**config.mk**
```make
export PLATFORM = asap7
export DESIGN_NAME = row_decoder_seq
export DESIGN_NICKNAME = d
export VERILOG_FILES = /design/src/rtl/row_decoder_seq_pkg.sv /design/src/rtl/row_decoder_seq_onehot_dec.sv /design/src/rtl/row_decoder_seq.sv
export SDC_FILE = /design/constraint.sdc
export NUM_CORES = 1
export LEC_CHECK = 0
export ABC_AREA = 1
export BUFFER_PORTS_ARGS = -buffer_cell BUFx2_ASAP7_75t_R
export CAP_MARGIN = 20
export CORE_MARGIN = 1
export CORE_UTILIZATION = 50
export CORNER = TC
export CTS_CLUSTER_DIAMETER = 20
export DETAILED_ROUTE_END_ITERATION = 10
export PLACE_DENSITY = 0.74
export SLEW_MARGIN = 20
export SYNTH_ARGS = -nofsm -noshare
export SYNTH_HDL_FRONTEND = slang
export SYNTH_SLANG_ARGS = --single-unit
```
**constraint.sdc**
```tcl
# times in ps, capacitances in fF
create_clock -name CLK -period 298 [get_ports CLK]
set_input_delay 29.8 -clock CLK [delete_from_list [all_inputs] [get_ports CLK]]
set_output_delay 29.8 -clock CLK [all_outputs]
set_load 5 [all_outputs]
```
**src/rtl/row_decoder_seq_pkg.sv**
```systemverilog
// Shared CAM sequencing definitions: wordline FSM states, row-count derivation
// and the default phase lengths also used by the match-line sequencer.
package row_decoder_seq_pkg;

    typedef enum logic [1:0] {
        ST_IDLE,
        ST_PRE,
        ST_WLON,
        ST_FIN
    } row_seq_state_e;

    localparam int DEF_PRE_CYC = 1;
    localparam int DEF_WL_CYC  = 2;

    function automatic int rows_of(input int addr_w);
        return 1 << addr_w;
    endfunction

    // One shared phase counter; it must hold the longer phase length minus one.
    function automatic int phase_cnt_w(input int pre_cyc, input int wl_cyc);
        int longest;
        longest = (pre_cyc > wl_cyc) ? pre_cyc : wl_cyc;
        return (longest > 1) ? $clog2(longest) : 1;
    endfunction

endpackage

```
**src/rtl/row_decoder_seq_onehot_dec.sv**
```systemverilog
// Combinational ADDR_W-to-ROWS one-hot decoder with enable; the parent
// registers its output so the wordlines never see decode glitches.
module row_onehot_dec
    import row_decoder_seq_pkg::*;
#(
    parameter int   ADDR_W = 2,
    localparam int  ROWS   = rows_of(ADDR_W)
) (
    input  logic [ADDR_W-1:0] addr,
    input  logic              en,
    output logic [ROWS-1:0]   onehot
);

    always_comb begin
        onehot = '0;
        if (en) begin
            onehot[addr] = 1'b1;
        end
    end

endmodule

```
**src/rtl/row_decoder_seq.sv**
```systemverilog
// Handshaked row decoder and wordline sequencer: precharge, then a timed
// wordline pulse on one row or on an ascending sweep of rows.
//
// state   | meaning
// --------+---------------------------------------------------------------
// ST_IDLE | ready for a request while E is high
// ST_PRE  | bitline precharge, PRE_CYC cycles
// ST_WLON | wordline of row_q high, WL_CYC cycles; next row or finish
// ST_FIN  | one-cycle DONE pulse
module row_decoder_seq
    import row_decoder_seq_pkg::*;
#(
    parameter int   ADDR_W  = 2,
    parameter int   PRE_CYC = DEF_PRE_CYC,
    parameter int   WL_CYC  = DEF_WL_CYC,
    localparam int  ROWS    = rows_of(ADDR_W)
) (
    input  logic              CLK,
    input  logic              RST,
    input  logic              E,
    input  logic              REQ_V,
    output logic              REQ_R,
    input  logic              MODE,
    input  logic [ADDR_W-1:0] ADDR,
    output logic              PRE,
    output logic [ROWS-1:0]   WL,
    output logic [ADDR_W-1:0] ROW_IDX,
    output logic              BUSY,
    output logic              DONE
);

    localparam int CNT_W = phase_cnt_w(PRE_CYC, WL_CYC);
    localparam logic [CNT_W-1:0]  PRE_LOAD = CNT_W'(PRE_CYC - 1);
    localparam logic [CNT_W-1:0]  WL_LOAD  = CNT_W'(WL_CYC - 1);
    localparam logic [ADDR_W-1:0] ROW_LAST = '1;

    row_seq_state_e    state_q, state_d;
    logic [CNT_W-1:0]  cnt_q, cnt_d;
    logic [ADDR_W-1:0] row_q, row_d;
    logic              mode_q, mode_d;
    logic              pre_q, pre_d;
    logic [ROWS-1:0]   wl_q, wl_d;
    logic              done_q, done_d;
    logic              busy_q, busy_d;

    always_comb begin
        state_d = state_q;
        cnt_d   = cnt_q;
        row_d   = row_q;
        mode_d  = mode_q;
        // With E low everything holds; the registered outputs below drop to 0.
        if (E) begin
            unique case (state_q)
                ST_IDLE: begin
                    if (REQ_V) begin
                        state_d = ST_PRE;
                        cnt_d   = PRE_LOAD;
                        row_d   = ADDR;
                        mode_d  = MODE;
                    end
                end
                ST_PRE: begin
                    if (cnt_q == '0) begin
                        state_d = ST_WLON;
                        cnt_d   = WL_LOAD;
                    end else begin
                        cnt_d = cnt_q - 1'b1;
                    end
                end
                ST_WLON: begin
                    if (cnt_q != '0) begin
                        cnt_d = cnt_q - 1'b1;
                    end else if (mode_q && (row_q != ROW_LAST)) begin
                        state_d = ST_PRE;
                        cnt_d   = PRE_LOAD;
                        row_d   = row_q + 1'b1;
                    end else begin
                        state_d = ST_FIN;
                        cnt_d   = '0;
                    end
                end
                ST_FIN: begin
                    state_d = ST_IDLE;
                end
                default: begin
                    state_d = ST_IDLE;
                end
            endcase
        end
    end

    always_comb begin
        pre_d  = E && (state_d == ST_PRE);
        done_d = E && (state_d == ST_FIN);
        busy_d = (state_d != ST_IDLE);
    end

    row_onehot_dec #(
        .ADDR_W (ADDR_W)
    ) u_dec (
        .addr   (row_d),
        .en     (E && (state_d == ST_WLON)),
        .onehot (wl_d)
    );

    always_ff @(posedge CLK) begin
        if (RST) begin
            state_q <= ST_IDLE;
            cnt_q   <= '0;
            row_q   <= '0;
            mode_q  <= 1'b0;
            pre_q   <= 1'b0;
            wl_q    <= '0;
            done_q  <= 1'b0;
            busy_q  <= 1'b0;
        end else begin
            state_q <= state_d;
            cnt_q   <= cnt_d;
            row_q   <= row_d;
            mode_q  <= mode_d;
            pre_q   <= pre_d;
            wl_q    <= wl_d;
            done_q  <= done_d;
            busy_q  <= busy_d;
        end
    end

    assign REQ_R   = E && (state_q == ST_IDLE);
    assign PRE     = pre_q;
    assign WL      = wl_q;
    assign ROW_IDX = row_q;
    assign BUSY    = busy_q;
    assign DONE    = done_q;

endmodule

```
**asap7_excerpts/config.mk**
```make
# From asap7/config.mk (excerpt)
# A value set with ?= is a default, which the design's own settings replace.
export DONT_USE_CELLS          = *x1p*_ASAP7* *xp*_ASAP7*
export DONT_USE_CELLS          += SDF* ICG*
export IO_PLACER_H             ?= M4
export IO_PLACER_V             ?= M5
export PLACE_DENSITY ?= 0.60
export MIN_ROUTING_LAYER       ?= M2
export MIN_CLK_ROUTING_LAYER   ?= M4
export MAX_ROUTING_LAYER       ?= M7
```
**asap7_excerpts/tech.lef**
```lef
# From asap7/lef/asap7_tech_1x_201209.lef (excerpt)
LAYER M1
  TYPE ROUTING ;
  DIRECTION VERTICAL ;
  PITCH 0.036 ;
  WIDTH 0.018 ;
END M1
LAYER M2
  TYPE ROUTING ;
  DIRECTION HORIZONTAL ;
  WIDTH 0.018 ;
  PITCH 0.045 0.036 ;
END M2
LAYER M3
  TYPE ROUTING ;
  DIRECTION VERTICAL ;
  PITCH 0.036 ;
  WIDTH 0.018 ;
END M3
LAYER M4
  TYPE ROUTING ;
  DIRECTION HORIZONTAL ;
  PITCH 0.048 ;
  WIDTH 0.024 ;
END M4
LAYER M5
  TYPE ROUTING ;
  DIRECTION VERTICAL ;
  PITCH 0.048 ;
  WIDTH 0.024 ;
END M5
LAYER M6
  TYPE ROUTING ;
  DIRECTION HORIZONTAL ;
  PITCH 0.064 ;
  WIDTH 0.032 ;
END M6
LAYER M7
  TYPE ROUTING ;
  DIRECTION VERTICAL ;
  PITCH 0.064 ;
  WIDTH 0.032 ;
  TYPE ROUTING ;
  DIRECTION VERTICAL ;
END M7
# From asap7/lef/asap7sc7p5t_28_R_1x_220121a.lef (excerpt)
SITE asap7sc7p5t
  CLASS CORE ;
  SIZE 0.054 BY 0.270 ;
END asap7sc7p5t
```
**asap7_excerpts/setRC.tcl**
```tcl
# From asap7/setRC.tcl (excerpt)
# Resistance in kohm and capacitance in fF, per um of wire. Final timing uses extracted values instead.
set_layer_rc -layer M2 -resistance 4.62311E-02 -capacitance 1.84542E-01
set_layer_rc -layer M3 -resistance 3.63251E-02 -capacitance 1.53955E-01
set_layer_rc -layer M4 -resistance 2.03083E-02 -capacitance 1.89434E-01
set_layer_rc -layer M5 -resistance 1.93005E-02 -capacitance 1.71593E-01
set_layer_rc -layer M6 -resistance 1.18619E-02 -capacitance 1.76146E-01
set_layer_rc -layer M7 -resistance 1.25311E-02 -capacitance 1.47030E-01
set_wire_rc -signal -resistance 3.23151E-02 -capacitance 1.73323E-01
set_wire_rc -clock -resistance 5.13971E-02 -capacitance 1.44549E-01
```
**asap7_excerpts/cells.lib**
```liberty
/* Excerpt of the cell library that the flow read, with its values unchanged. It holds, for a
   selection of cell families, the type with the most instances after synthesis (run 1). It also
   covers part of the worst setup path after layout (run 1). Delay tables are given for some arcs of
   that path, cut to the rows and columns near its slews and loads. The other tables are samples,
   cut to their first index points. All files have the units and conditions of the first. Other
   cells, attributes and tables are omitted. */
/* asap7/lib/NLDM/asap7sc7p5t_AO_RVT_TT_nldm_211120.lib.gz */
library (asap7sc7p5t_AO_RVT_TT_nldm_211120) {
  delay_model : table_lookup;
  capacitive_load_unit (1,ff);
  leakage_power_unit : "1pW";
  time_unit : "1ps";
  voltage_unit : "1V";
  input_threshold_pct_fall : 50;
  input_threshold_pct_rise : 50;
  nom_temperature : 25;
  nom_voltage : 0.7;
  output_threshold_pct_fall : 50;
  output_threshold_pct_rise : 50;
  slew_lower_threshold_pct_fall : 10;
  slew_lower_threshold_pct_rise : 10;
  slew_upper_threshold_pct_fall : 90;
  slew_upper_threshold_pct_rise : 90;
  operating_conditions (PVT_0P7V_25C) {
    process : 1;
    temperature : 25;
    voltage : 0.7;
  }
  cell (AOI21x1_ASAP7_75t_R) {
    area : 0.11664;
    leakage_power () {
      value : 126.959;
    }
    pin (Y) {
      direction : output;
      function : "(!A1 * !B) + (!A2 * !B)";
      max_capacitance : 23.04;
    }
    pin (A1) {
      direction : input;
      capacitance : 1.11252;
    }
    pin (A2) {
      direction : input;
      capacitance : 0.963289;
    }
    pin (B) {
      direction : input;
      capacitance : 1.13437;
    }
  }
}
/* asap7/lib/NLDM/asap7sc7p5t_INVBUF_RVT_TT_nldm_220122.lib.gz */
library (asap7sc7p5t_INVBUF_RVT_TT_nldm_211120) {
  lu_table_template (delay_template_7x7_x1) {
    variable_1 : input_net_transition;
    variable_2 : total_output_net_capacitance;
  }
  cell (BUFx2_ASAP7_75t_R) {
    area : 0.0729;
    pin (Y) {
      direction : output;
      function : "A";
      max_capacitance : 92.16;
      timing () {
        related_pin : "A";
        timing_sense : positive_unate;
        timing_type : combinational;
        cell_fall (delay_template_7x7_x1) {
          index_1 ("10, 20, 40");
          index_2 ("2.88, 5.76");
          values ( \
            "23.2247, 28.4881", \
            "26.8191, 32.0155", \
            "33.4216, 38.7057" \
          );
        }
      }
    }
    pin (A) {
      direction : input;
      capacitance : 0.534279;
    }
  }
  cell (INVx1_ASAP7_75t_R) {
    area : 0.04374;
    leakage_power () {
      value : 51.1588;
    }
    pin (Y) {
      direction : output;
      function : "!A";
      max_capacitance : 46.08;
    }
    pin (A) {
      direction : input;
      capacitance : 0.619928;
    }
  }
}
/* asap7/lib/NLDM/asap7sc7p5t_SEQ_RVT_TT_nldm_220123.lib */
library (asap7sc7p5t_SEQ_RVT_TT_nldm_220123) {
  lu_table_template (delay_template_7x7) {
    variable_1 : input_net_transition;
    variable_2 : total_output_net_capacitance;
  }
  power_lut_template (passive_power_template_7x1) {
    variable_1 : input_transition_time;
  }
  cell (DFFHQNx1_ASAP7_75t_R) {
    area : 0.2916;
    leakage_power () {
      value : 229.737;
    }
    pin (QN) {
      direction : output;
      function : "IQN";
      max_capacitance : 46.08;
      timing () {
        related_pin : "CLK";
        timing_sense : non_unate;
        timing_type : rising_edge;
        cell_fall (delay_template_7x7) {
          index_1 ("10, 20, 40");
          index_2 ("5.76, 11.52");
          values ( \
            "73.1098, 93.7363", \
            "76.3841, 97.0178", \
            "82.014, 102.663" \
          );
        }
      }
    }
    pin (CLK) {
      direction : input;
      capacitance : 0.474736;
      internal_power () {
        when : "(!D * !QN)";
        fall_power (passive_power_template_7x1) {
          index_1 ("5, 10, 20");
          values ( \
            "0.573837, 0.570405, 0.564506" \
          );
        }
      }
    }
    pin (D) {
      direction : input;
      capacitance : 0.558822;
    }
    ff (IQN,IQNN) {
      clocked_on : "CLK";
      next_state : "!D";
    }
  }
}
/* asap7/lib/NLDM/asap7sc7p5t_SIMPLE_RVT_TT_nldm_211120.lib.gz */
library (asap7sc7p5t_SIMPLE_RVT_TT_nldm_211120) {
  lu_table_template (delay_template_7x7_x1) {
    variable_1 : input_net_transition;
    variable_2 : total_output_net_capacitance;
  }
  cell (NAND2x2_ASAP7_75t_R) {
    area : 0.1458;
    pin (Y) {
      direction : output;
      function : "(!A) + (!B)";
      max_capacitance : 92.16;
      timing () {
        related_pin : "A";
        timing_sense : negative_unate;
        timing_type : combinational;
        cell_rise (delay_template_7x7_x1) {
          index_1 ("20, 40, 80");
          index_2 ("1.44, 2.88, 5.76");
          values ( \
            "15.6461, 18.69, 24.5359", \
            "21.1904, 25.2834, 32.0861", \
            "28.903, 34.6813, 43.8463" \
          );
        }
      }
    }
    pin (A) {
      direction : input;
      capacitance : 1.92205;
    }
    pin (B) {
      direction : input;
      capacitance : 2.03952;
    }
  }
  cell (NOR2x1_ASAP7_75t_R) {
    area : 0.08748;
    pin (Y) {
      direction : output;
      function : "(!A * !B)";
      max_capacitance : 46.08;
      timing () {
        related_pin : "B";
        timing_sense : negative_unate;
        timing_type : combinational;
        cell_fall (delay_template_7x7_x1) {
          index_1 ("20, 40, 80");
          index_2 ("0.72, 1.44, 2.88, 5.76");
          values ( \
            "11.6821, 14.8341, 19.867, 29.299", \
            "15.2783, 19.5744, 26.2043, 36.3938", \
            "20.1884, 25.9605, 35.1044, 48.7026" \
          );
        }
      }
    }
    pin (A) {
      direction : input;
      capacitance : 1.00136;
    }
    pin (B) {
      direction : input;
      capacitance : 1.01718;
    }
  }
}
```
The excerpt's cells in the synthesized netlist (run 1)
{"lib_cell": "INVx1", "n": 18, "total_area_um2": 0.787}
{"lib_cell": "DFFHQNx1", "n": 13, "total_area_um2": 3.791}
{"lib_cell": "AOI21x1", "n": 11, "total_area_um2": 1.283}
{"lib_cell": "NOR2x1", "n": 8, "total_area_um2": 0.700}
{"lib_cell": "NAND2x2", "n": 2, "total_area_um2": 0.292}
{"lib_cell": "other types (14)", "n": 47, "total_area_um2": 4.957}
{"lib_cell": "all cells", "n": 99, "total_area_um2": 11.810}

Worst setup path after layout (run 1), arc by arc
Loads are pin plus wire capacitance. Wire resistance can move a delay away from a plain table lookup.
{"block": "layout_launch", "path_kind": "register to output", "launch_clock_arrival_ps": 41.5}
{"lib_cell": "DFFHQNx1", "pins": "CLK to QN", "edges": "rise to fall", "input_wire_delay_ps": 0.0, "input_slew_ps": 24.2, "fanout": 5, "load_fF": 5.86, "arc_delay_ps": 77.8}
{"lib_cell": "NAND2x2", "pins": "A to Y", "edges": "fall to rise", "input_wire_delay_ps": 0.4, "input_slew_ps": 55.1, "fanout": 5, "load_fF": 5.31, "arc_delay_ps": 35.1}
{"lib_cell": "NOR2x1", "pins": "B to Y", "edges": "rise to fall", "input_wire_delay_ps": 0.3, "input_slew_ps": 39.8, "fanout": 2, "load_fF": 1.70, "arc_delay_ps": 20.6}
{"lib_cell": "BUFx2", "pins": "A to Y", "edges": "fall to fall", "input_wire_delay_ps": 0.1, "input_slew_ps": 24.1, "fanout": 1, "load_fF": 5.14, "arc_delay_ps": 32.0}
{"block": "layout_path_end", "t_arrival_ps": 208.3, "required_ps": 268.2, "path_slack_ps": 59.9}

==> reports/results.md, run 1 <==
- result of the run: completed
- layer with the highest usage after global routing: M2
- worst endpoint required time: 268 ps
- cts-stage hold buffer count: 0
- wire length after detailed routing: 174 microns
- Residual DRC: 0
- M3 layer usage reported by global route: 9.36%
- standard-cell row count: 17
- CTS tree: done
- ratio of cells with drive above 1 in the final layout: 31.0%
- maximum number of pins on one net before global-route repair: 9
- Core Box Area: 22.1 sq um
- M2 Usage GRT: 11.0%
- Net count, final: 124
- mean number of vias per cell: 5.34
- net count of the mapped netlist: 106
- crit-path max FO: 5
- die height: 6.86 microns
- setup_tns: 0 ps
- Peak supply drop: 3.19 mV
- Crit Path Class: flip-flop to primary output
- number of global-route vias before repair: 769
- total cell area at the placement stage: 13.7 sq um
- Setup Buffers After CTS: 0
- clock sink total: 13
- fin worst setup slack: 59.9 ps
- GRT Overall Usage: 5.08%
- Placer Congestion: 0.481
- H-tree level count: 1
- Min Clock Period, post-route: 238 ps
- cell types occupying the most area after synthesis: DFFHQNx1 (32%), AOI21x1 (11%), OAI21x1 (8.9%)
- Period Utilization, post-route: 79.9%
- normalized max-slew margin: 69.9%
- latest clock arrival within the worst-skew pair: 42 ps
- proportion of synthesized chip area in sequential cells: 32.1%
- top-level I/O count: 17
- count of buffers from port buffering: 16
- Root Buffer: BUFx2
- leading cell type in the layout, fill and taps excluded: BUFx2
- average wire per cell in the routed design: 1.16 microns
- Achievable Freq: 4200 MHz
- number of maximum-capacitance violations: 0
- Worst Tran Pin Value: 96.2 ps
- Inserted Clock Buffers: 3
- top library cells by usage in the layout, fill and taps aside: BUFx2 (20), INVx1 (18), DFFHQNx1 (13), NAND2x1 (11), AOI21x1 (11)
- unique cell type count in the Yosys netlist: 19
- Worst EP arrival: 208 ps
- worst setup slack for register-to-register paths: 62 ps
- total iterations of the first detailed-routing run: 2
- Bufs on Longest Clock Path: 2
- grt M4 use: 1.72%
- post-detail-place hpwl: 149 microns
- Hold Vio Cnt, Final: 0
- PostCTS Resize Cnt: 0
- filler cell count: 127
- cell taking the most area after synthesis: DFFHQNx1
- initial cell density of the core: 53.5%
- utilization after layout: 63.3%
- die boundary width: 6.86 microns
- Hold Worst Slack: 9.59 ps
- overall power: 0.119 mW
- type of element capturing the critical path: primary output
- final standard cell count with taps included and fillers excluded: 150
- die area: 47.1 sq um
- Antenna Violating Nets Remaining: 0
- register bit total from synthesis: 13
- Yosys top cell area share: 32.1%
- path type of the worst min-delay path: input port to flip-flop
- clock edge transition at the registers on the reported setup and hold paths: 24 ps
- count of vias placed by the detailed router: 801
- wire length of the first global-routing pass: 314 microns
- number of warnings reported in the yosys synthesis log: 1
- global route overflow: 0
- Post-Synthesis Cells: 99
- initial detailed-routing violation count: 15
- post-route clock skew: 2.98 ps
- number of inserted diodes: 0
- Mapped Avg Cell Area: 0.119 sq um
- power density relative to cell area: 8530 nW/um^2
- Worst setup SP type: flip-flop
- Max Slew Vio Count: 0
- area added between synthesis and finish: 18.3%
- Final setup viols: 0
- mapped cell area: 11.8 sq um
- DP Worst Slack: 64.6 ps
- unrepaired setup endpoints after global routing: false
- total non-filler cell area in the finished layout: 14.0 sq um
- leakage power summed over all cells: 11.5 nW
- count of placed standard cells including taps: 146
-- final timing paths --
check | from | endpoint | cells after the start
worst max-delay path | state_q[0]$_SDFF_PP0_ | REQ_R | 3
worst min-delay path | RST | BUSY$_SDFF_PP0_ | 2
worst max register to register | state_q[0]$_SDFF_PP0_ | WL[2]$_SDFF_PP0_ | 6
worst min register to register | mode_q$_SDFFE_PP0P_ | mode_q$_SDFFE_PP0P_ | 2
-- Yosys cell counts (all sizes together) --
cell type and instances:
NAND3 1, NOR2 8, NOR3 6, OA211 1, NAND2 13, INV 24, AOI21 11, DFFHQN 13
OR3 1, OA21 3, BUF 3, AND2 4, OAI21 9, AO21 1, OAI22 1
-- state kept, by name, summed over array words and instances (netlist names) --
signal   cells
BUSY         1
DONE         1
PRE          1
ROW_IDX      2
WL           4
cnt_q        1
mode_q       1
state_q      2
-- metal layers --
| layer | part of all wire, % | routed length [microns] | vias up |
|---|---|---|---|
| M1 | - | - | 339 |
| M2 | 41 | 72 | 413 |
| M3 | 48 | 83 | 34 |
| M4 | 5.2 | 9 | 15 |
| M5 | 5.2 | 9 | 0 |
| M6 | 0 | 0 | 0 |
| M7 | 0 | 0 | - |
-- critical path, cell delays in order, from the launching register on --
cell      delay [ps]
DFFHQNx1          78
NAND2x2           35
NOR2x1            21
BUFx2             32
-- cell type report --
cell class	count	area, sq um	area share (%)
multi-input combinational	59	6.50	46.6
sequential	13	3.79	27.1
inverter	24	1.22	8.77
timing repair buffer	16	1.17	8.35
tap	34	0.991	7.10
clock buffer	4	0.292	2.09
-- cells by family after synthesis --
group                  share of synthesized area [%]
and+or+nand+nor                                 29.8
buffers and inverters                           12.8
AOI/OAI and AO/OA                               25.3
DFF                                             32.1
-- power by group --
part           leakage, nW  switching [mW]  internal (mW)
Clock                0.273          0.0165         0.0136
Combinational         8.36          0.0211         0.0101
Sequential            2.88         0.00304         0.0548
(Power assumes the default switching activity.)
==> run 2: changes to the inputs <==
- CORE_UTILIZATION: 50 -> 49
- PLACE_DENSITY: 0.74 -> 0.76
- clock period: 298 -> 200 ps (I/O delays scaled with it)
==> run 2 against run 1 <==
  * The flow now finishes with violations (negative setup slack)
  * Largest power group unchanged
  * Clock power increased by 46%
  * Via count increased by 14%
  * Sequential share of layout area decreased by 4.4 points
  * Clock skew decreased by 0.13 ps
  * Die area increased by 1.4%
  * Register-to-register slack got worse by 77 ps
  * Non-clock buffer count increased by 22
  * Cell count increased by 15%
  * Worst hold slack got worse by 0.85 ps
  * Largest cell class unchanged
  * Combinational power increased by 120%
  * Routed wire length increased by 14%
==> reports/results.md, run 2 (synthesis results as in run 1) <==
- result of the run: complete, but fails checks
- violations in the final reports: negative setup slack
- overall power: 0.198 mW, +66%
- die height: 6.91 microns, +0.71%
- Hold Worst Slack: 8.74 ps, -0.848 ps
- Bufs on Longest Clock Path: 2, unchanged
- Placer Congestion: 0.485, +0.73%
- top library cells by usage in the layout, fill and taps aside: BUFx2 (18), BUFx3 (17), INVx1 (16), DFFHQNx1 (12), AOI21x1 (11)
- worst endpoint required time: 235 ps, -34 ps
- initial detailed-routing violation count: 26, +11
- count of vias placed by the detailed router: 913, +14%
- max reg flops: 4, unchanged
- Peak supply drop: 5.16 mV, +62%
- count of placed standard cells including taps: 164, +12%
- initial cell density of the core: 52.9%, -0.59 points
- Crit Path Class: flip-flop to flip-flop
- clock edge transition at the registers on the reported setup and hold paths: 23 ps, about the same
- routed length on M3: 108 microns, +30%
- number of maximum-capacitance violations: 0, unchanged
- type of element capturing the critical path: flip-flop
- clock sink total: 13, unchanged
- Net count, final: 146, +18%
- count of buffers from port buffering: 16, unchanged
- fin worst setup slack: -15.2 ps, -75.1 ps
- Worst EP arrival: 250 ps, +42 ps
- mean number of vias per cell: 5.31, -0.60%
- total iterations of the first detailed-routing run: 2, unchanged
- path type of the worst min-delay path: input port to flip-flop
- post-route clock skew: 2.85 ps, -0.129 ps
- net switching power figure: 0.0653 mW, +61%
- CTS tree: done
- area added between synthesis and finish: 41.6%
- global route overflow: 0, unchanged
- H-tree level count: 1, unchanged
- Residual DRC: 0, unchanged
- crit-path max FO: 4, -1
- power density relative to cell area: 11800 nW/um^2, +39%
- wire length after detailed routing: 199 microns, +14%
- post-detail-place hpwl: 166 microns, +11%
- latest clock arrival within the worst-skew pair: 41 ps, about the same
- top-level I/O count: 17, unchanged
- Inserted Clock Buffers: 3, unchanged
- Max Slew Vio Count: 0, unchanged
- Achievable Freq: 4650 MHz
- standard-cell row count: 17, unchanged
- ratio of cells with drive above 1 in the final layout: 46.4%, +15 points
- leading cell type in the layout, fill and taps excluded: BUFx2
- unrepaired setup endpoints after global routing: true
- Worst setup SP type: flip-flop
- average wire per cell in the routed design: 1.16 microns, -0.26%
- post-route M2 wirelength: 69 microns, -4.2%
- Core Box Area: 22.3 sq um, +1.1%
- Clk network pwr share: 22.2%, -3.1 points
- Period Utilization, post-route: 108%
- switching part of the total: 33.0%, -1.1 points
- Hold Vio Cnt, Final: 0, unchanged
- filler cell count: 133, +4.7%
- number of global-route vias before repair: 922, +20%
- part of the total power dissipated in sequential elements: 42.6%, -6.0 points
- DP Worst Slack: -10.7 ps, -75.4 ps
- GRT Overall Usage: 5.71%, +0.64 points
- final standard cell count with taps included and fillers excluded: 172, +15%
- total M4 wirelength after detailed routing: 11 microns, +22%
- worst setup slack for register-to-register paths: -15 ps, -77 ps
- Final setup viols: 12, +12
- leakage power summed over all cells: 16.8 nW, +46%
- maximum number of pins on one net before global-route repair: 9, unchanged
- Root Buffer: BUFx2
- number of inserted diodes: 0, unchanged
- die boundary width: 6.91 microns, +0.71%
- Worst Tran Pin Value: 46.3 ps, -49.9 ps
- die area: 47.7 sq um, +1.4%
- normalized max-slew margin: 85.5%, +16 points
- internal power consumption: 0.132 mW, +69%
- combinational group share of total power: 35.2%, +9.0 points
- wire length of the first global-routing pass: 360 microns, +15%
- Antenna Violating Nets Remaining: 0, unchanged
- Min Clock Period, post-route: 215 ps
-- run 2: final timing paths --
path,startpoint,endpoint,cells after the start
worst min-delay path,MODE,mode_q$_SDFFE_PP0P_,2
worst max-delay path,state_q[1]$_SDFF_PP0_,WL[2]$_SDFF_PP0_,8
worst min register to register,mode_q$_SDFFE_PP0P_,mode_q$_SDFFE_PP0P_,2
worst max register to register,state_q[1]$_SDFF_PP0_,WL[2]$_SDFF_PP0_,8
-- run 2: repair_timing --
action / CTS / global route
hold endpoints to repair: 1 / 0
setup buffers: 2 / 2
hold buffers: 1 / 0
setup endpoints to repair: 9 / 16
resized for setup: 9 / 11
pin swaps: 12 / 8
-- run 2: layer usage --
layer / part of all wire, % / global-route usage, %
M7: 0 / 0
M6: 0 / 0
M5: 4.5 / 1.84
M4: 5.5 / 2.49
M3: 54 / 12.9
M2: 35 / 10.3
-- run 2: final cells by class --
cell class	instances	area [sq um]	share of cell area, %
Sequential cell	13	3.81	22.8
Multi-Input combinational cell	59	6.79	40.6
Timing Repair Buffer	38	3.50	20.9
Clock buffer	4	0.292	1.74
Tap cell	34	0.991	5.93
Inverter	24	1.34	8.02
-- run 2: critical path: stages (launching register included) --
cell and delay, ps:
DFFHQNx1 59, BUFx3 26, NAND2x2 12, BUFx6f 21, OAI21x1 13, OAI21x1 18, NOR2x1 18, NAND2x2 24
NOR3x1 15
-- run 2: power by group through the flow --
stage          logic [mW]  registers (mW)  clock network, mW
2_1_floorplan      0.0410          0.0882                  0
3_3_place_gp       0.0593          0.0878                  0
3_5_place_dp       0.0597          0.0879                  0
4_1_cts            0.0660          0.0843             0.0449
5_1_grt            0.0726          0.0844             0.0479
6_report           0.0696          0.0843             0.0439
-- run 2: per-stage QoR --
| stage | setup TNS [ps] | util, % | instance area [sq um] |
|---|---|---|---|
| final | -116 | 75.0 | 16.7 |
| after floorplan | -102 | - | 11.9 |
| after detailed placement | -53.8 | 69.1 | 15.4 |
| after global placement | -35.0 | 69.1 | 15.4 |
| after CTS | -128 | 73.3 | 16.3 |
| after global routing | -201 | 75.0 | 16.7 |
==> run 3: changes to the inputs <==
- CORE_UTILIZATION: 49 -> 35
- PLACE_DENSITY: 0.76 -> not set
- clock period: 200 -> 245 ps (I/O delays scaled with it)
==> run 3 against run 2 <==
  * The run now ends clean
  * Clock power fell by 18%
  * Core utilization down 31 points
  * Worst hold slack got worse by 3.7 ps
  * Worst setup slack gained 27 ps
  * Flip-flop and latch count stayed put
  * First-iteration DRC count down 38%
  * Sequential share of layout area rose by 3.3 points
  * Register-to-register slack better by 32 ps
  * Die area rose by 28%
  * Clock-buffer cell count is the same
  * Largest cell class unchanged
  * Largest power group unchanged
==> reports/results.md, run 3 (synthesis results as in run 1) <==
- result of the run: completed
- mean number of vias per cell: 4.85, -8.7%
- top library cells by usage in the layout, fill and taps aside: BUFx2 (20), INVx1 (18), DFFHQNx1 (13), NAND2x1 (11), AOI21x1 (11)
- unrepaired setup endpoints after global routing: false
- PostCTS Resize Cnt: 0, -9
- chain of cells forming the critical path: NAND2x2, NOR2x1, BUFx2
- M3 layer usage reported by global route: 8.19%, -4.7 points
- Worst Tran Pin Value: 81.3 ps, +35.0 ps
- Inserted Clock Buffers: 3, unchanged
- Placer Congestion: 0.457, -5.7%
- layer with the highest usage after global routing: M2
- latest clock arrival within the worst-skew pair: 41 ps, about the same
- global route overflow: 0, unchanged
- total area of multi-input combinational cells: 6.50 sq um, -4.3%
- Peak supply drop: 6.15 mV, +19%
- Max Slew Vio Count: 0, unchanged
- wire length of the first global-routing pass: 325 microns, -9.7%
- Period Utilization, post-route: 95.0%
- Bufs on Longest Clock Path: 2, unchanged
- worst endpoint required time: 221 ps, -14 ps
- die height: 7.81 microns, +13%
- Antenna Violating Nets Remaining: 0, unchanged
- Hold Vio Cnt, Final: 0, unchanged
- cell type of the slowest stage on the worst timing path: DFFHQNx1
- Setup Buffers After CTS: 0, -2
- number of inserted diodes: 0, unchanged
- Worst EP arrival: 208 ps, -41 ps
- H-tree level count: 1, unchanged
- setup_tns: 0 ps, +116 ps
- Worst setup SP type: flip-flop
- count of buffers from port buffering: 16, unchanged
- maximum cell stage delay along the critical path: 78 ps, +18 ps
- clock edge transition at the registers on the reported setup and hold paths: 23 ps, about the same
- wire length after detailed routing: 174 microns, -13%
- combinational group share of total power: 27.3%, -7.9 points
- count of vias placed by the detailed router: 785, -14%
- die boundary width: 7.81 microns, +13%
- M2 Usage GRT: 8.85%, -1.4 points
- GRT Overall Usage: 4.26%, -1.5 points
- initial cell density of the core: 36.0%, -17 points
- filler cell count: 183, +38%
- crit-path max FO: 5, +1
- leading cell type in the layout, fill and taps excluded: BUFx2
- Achievable Freq: 4300 MHz
- total iterations of the first detailed-routing run: 2, unchanged
- Core Box Area: 32.8 sq um, +47%
- number of maximum-capacitance violations: 0, unchanged
- Clk network pwr share: 24.6%, +2.4 points
- area added between synthesis and finish: 23.2%
- grt M4 use: 2.57%, +0.082 points
- top-level I/O count: 17, unchanged
- sum of buffers and inverters on the critical path: 1, -1
- standard-cell row count: 21, +4
- leakage power summed over all cells: 12.1 nW, -28%
- part of the total power dissipated in sequential elements: 48.2%, +5.6 points
- clock sink total: 13, unchanged
- die area: 61.0 sq um, +28%
- normalized max-slew margin: 74.6%, -11 points
- max reg flops: 4, unchanged
- path type of the worst min-delay path: input port to flip-flop
- internal power consumption: 0.0970 mW, -27%
- Final setup viols: 0, -12
- cts-stage hold buffer count: 0, -1
- total cell area at the placement stage: 14.3 sq um, -7.5%
- number of global-route vias before repair: 795, -14%
- average wire per cell in the routed design: 1.07 microns, -7.2%
- Root Buffer: BUFx2
- power density relative to cell area: 10000 nW/um^2, -15%
- type of element capturing the critical path: primary output
- ratio of cells with drive above 1 in the final layout: 33.3%, -13 points
- family of cells with the greatest summed delay on the critical path: flip-flops
- net switching power figure: 0.0488 mW, -25%
- switching part of the total: 33.5%, +0.44 points
- initial detailed-routing violation count: 16, -38%
- maximum number of pins on one net before global-route repair: 9, unchanged
- Net count, final: 128, -12%
- Min Clock Period, post-route: 233 ps
- area occupied by registers: 3.79 sq um, -0.38%
- CTS tree: done
- post-detail-place hpwl: 155 microns, -6.3%
- total non-filler cell area in the finished layout: 14.6 sq um, -13%
- post-route clock skew: 2.41 ps, -0.436 ps
- Residual DRC: 0, unchanged
- Crit Path Class: flip-flop to primary output
run 3: cell types whose count changed in the layout (fill, tap and decap cells not counted), sizes merged:
cell	previous run	this run
BUF	42	24
run 3: final cells by class:
| cell class | instances | area share [%] |
|---|---|---|
| multi-input cells | 59 | 44.7 |
| inverters | 24 | 8.42 |
| well taps | 42 | 8.42 |
| clock buffers | 4 | 2.00 |
| flip-flops and latches | 13 | 26.1 |
| repair buffers | 20 | 10.4 |
run 3: stage by stage:
step	hold slack [ps]	std cells	total power [mW]	setup slack, ps	util (%)
2_1_floorplan	38.9	99	0.105	23.2	-
3_3_place_gp	54.0	158	0.113	16.0	43.5
3_5_place_dp	53.0	158	0.113	16.1	43.5
4_1_cts	4.12	162	0.147	10.3	44.4
5_1_grt	5.94	162	0.151	4.16	44.4
6_report	5.04	162	0.146	12.2	44.4
run 3: path summary, 6_finish.rpt:
check	startpoint	end	slack [ps]	cells after the start
max	state_q[0]$_SDFF_PP0_	REQ_R	12	3
min	RST	BUSY$_SDFF_PP0_	5	2
max reg2reg	state_q[0]$_SDFF_PP0_	WL[3]$_SDFF_PP0_	17	7
min reg2reg	mode_q$_SDFFE_PP0P_	mode_q$_SDFFE_PP0P_	89	2
run 3: power groups by stage:
stage	Clock [mW]	Sequential [mW]	Combinational, mW
final	0.0358	0.0702	0.0397
after global routing	0.0386	0.0703	0.0422
after CTS	0.0368	0.0702	0.0402
after detailed placement	0	0.0728	0.0401
after global placement	0	0.0728	0.0401
after floorplan	0	0.0718	0.0333
run 3: metal layers:
layer  wire length (microns)  up-vias  share of wire [%]
M3                        84       32                 48
M1                         -      347                  -
M5                         6        0                3.4
M6                         0        0                  0
M7                         0        -                  0
M4                        18        9                 10
M2                        65      397                 37
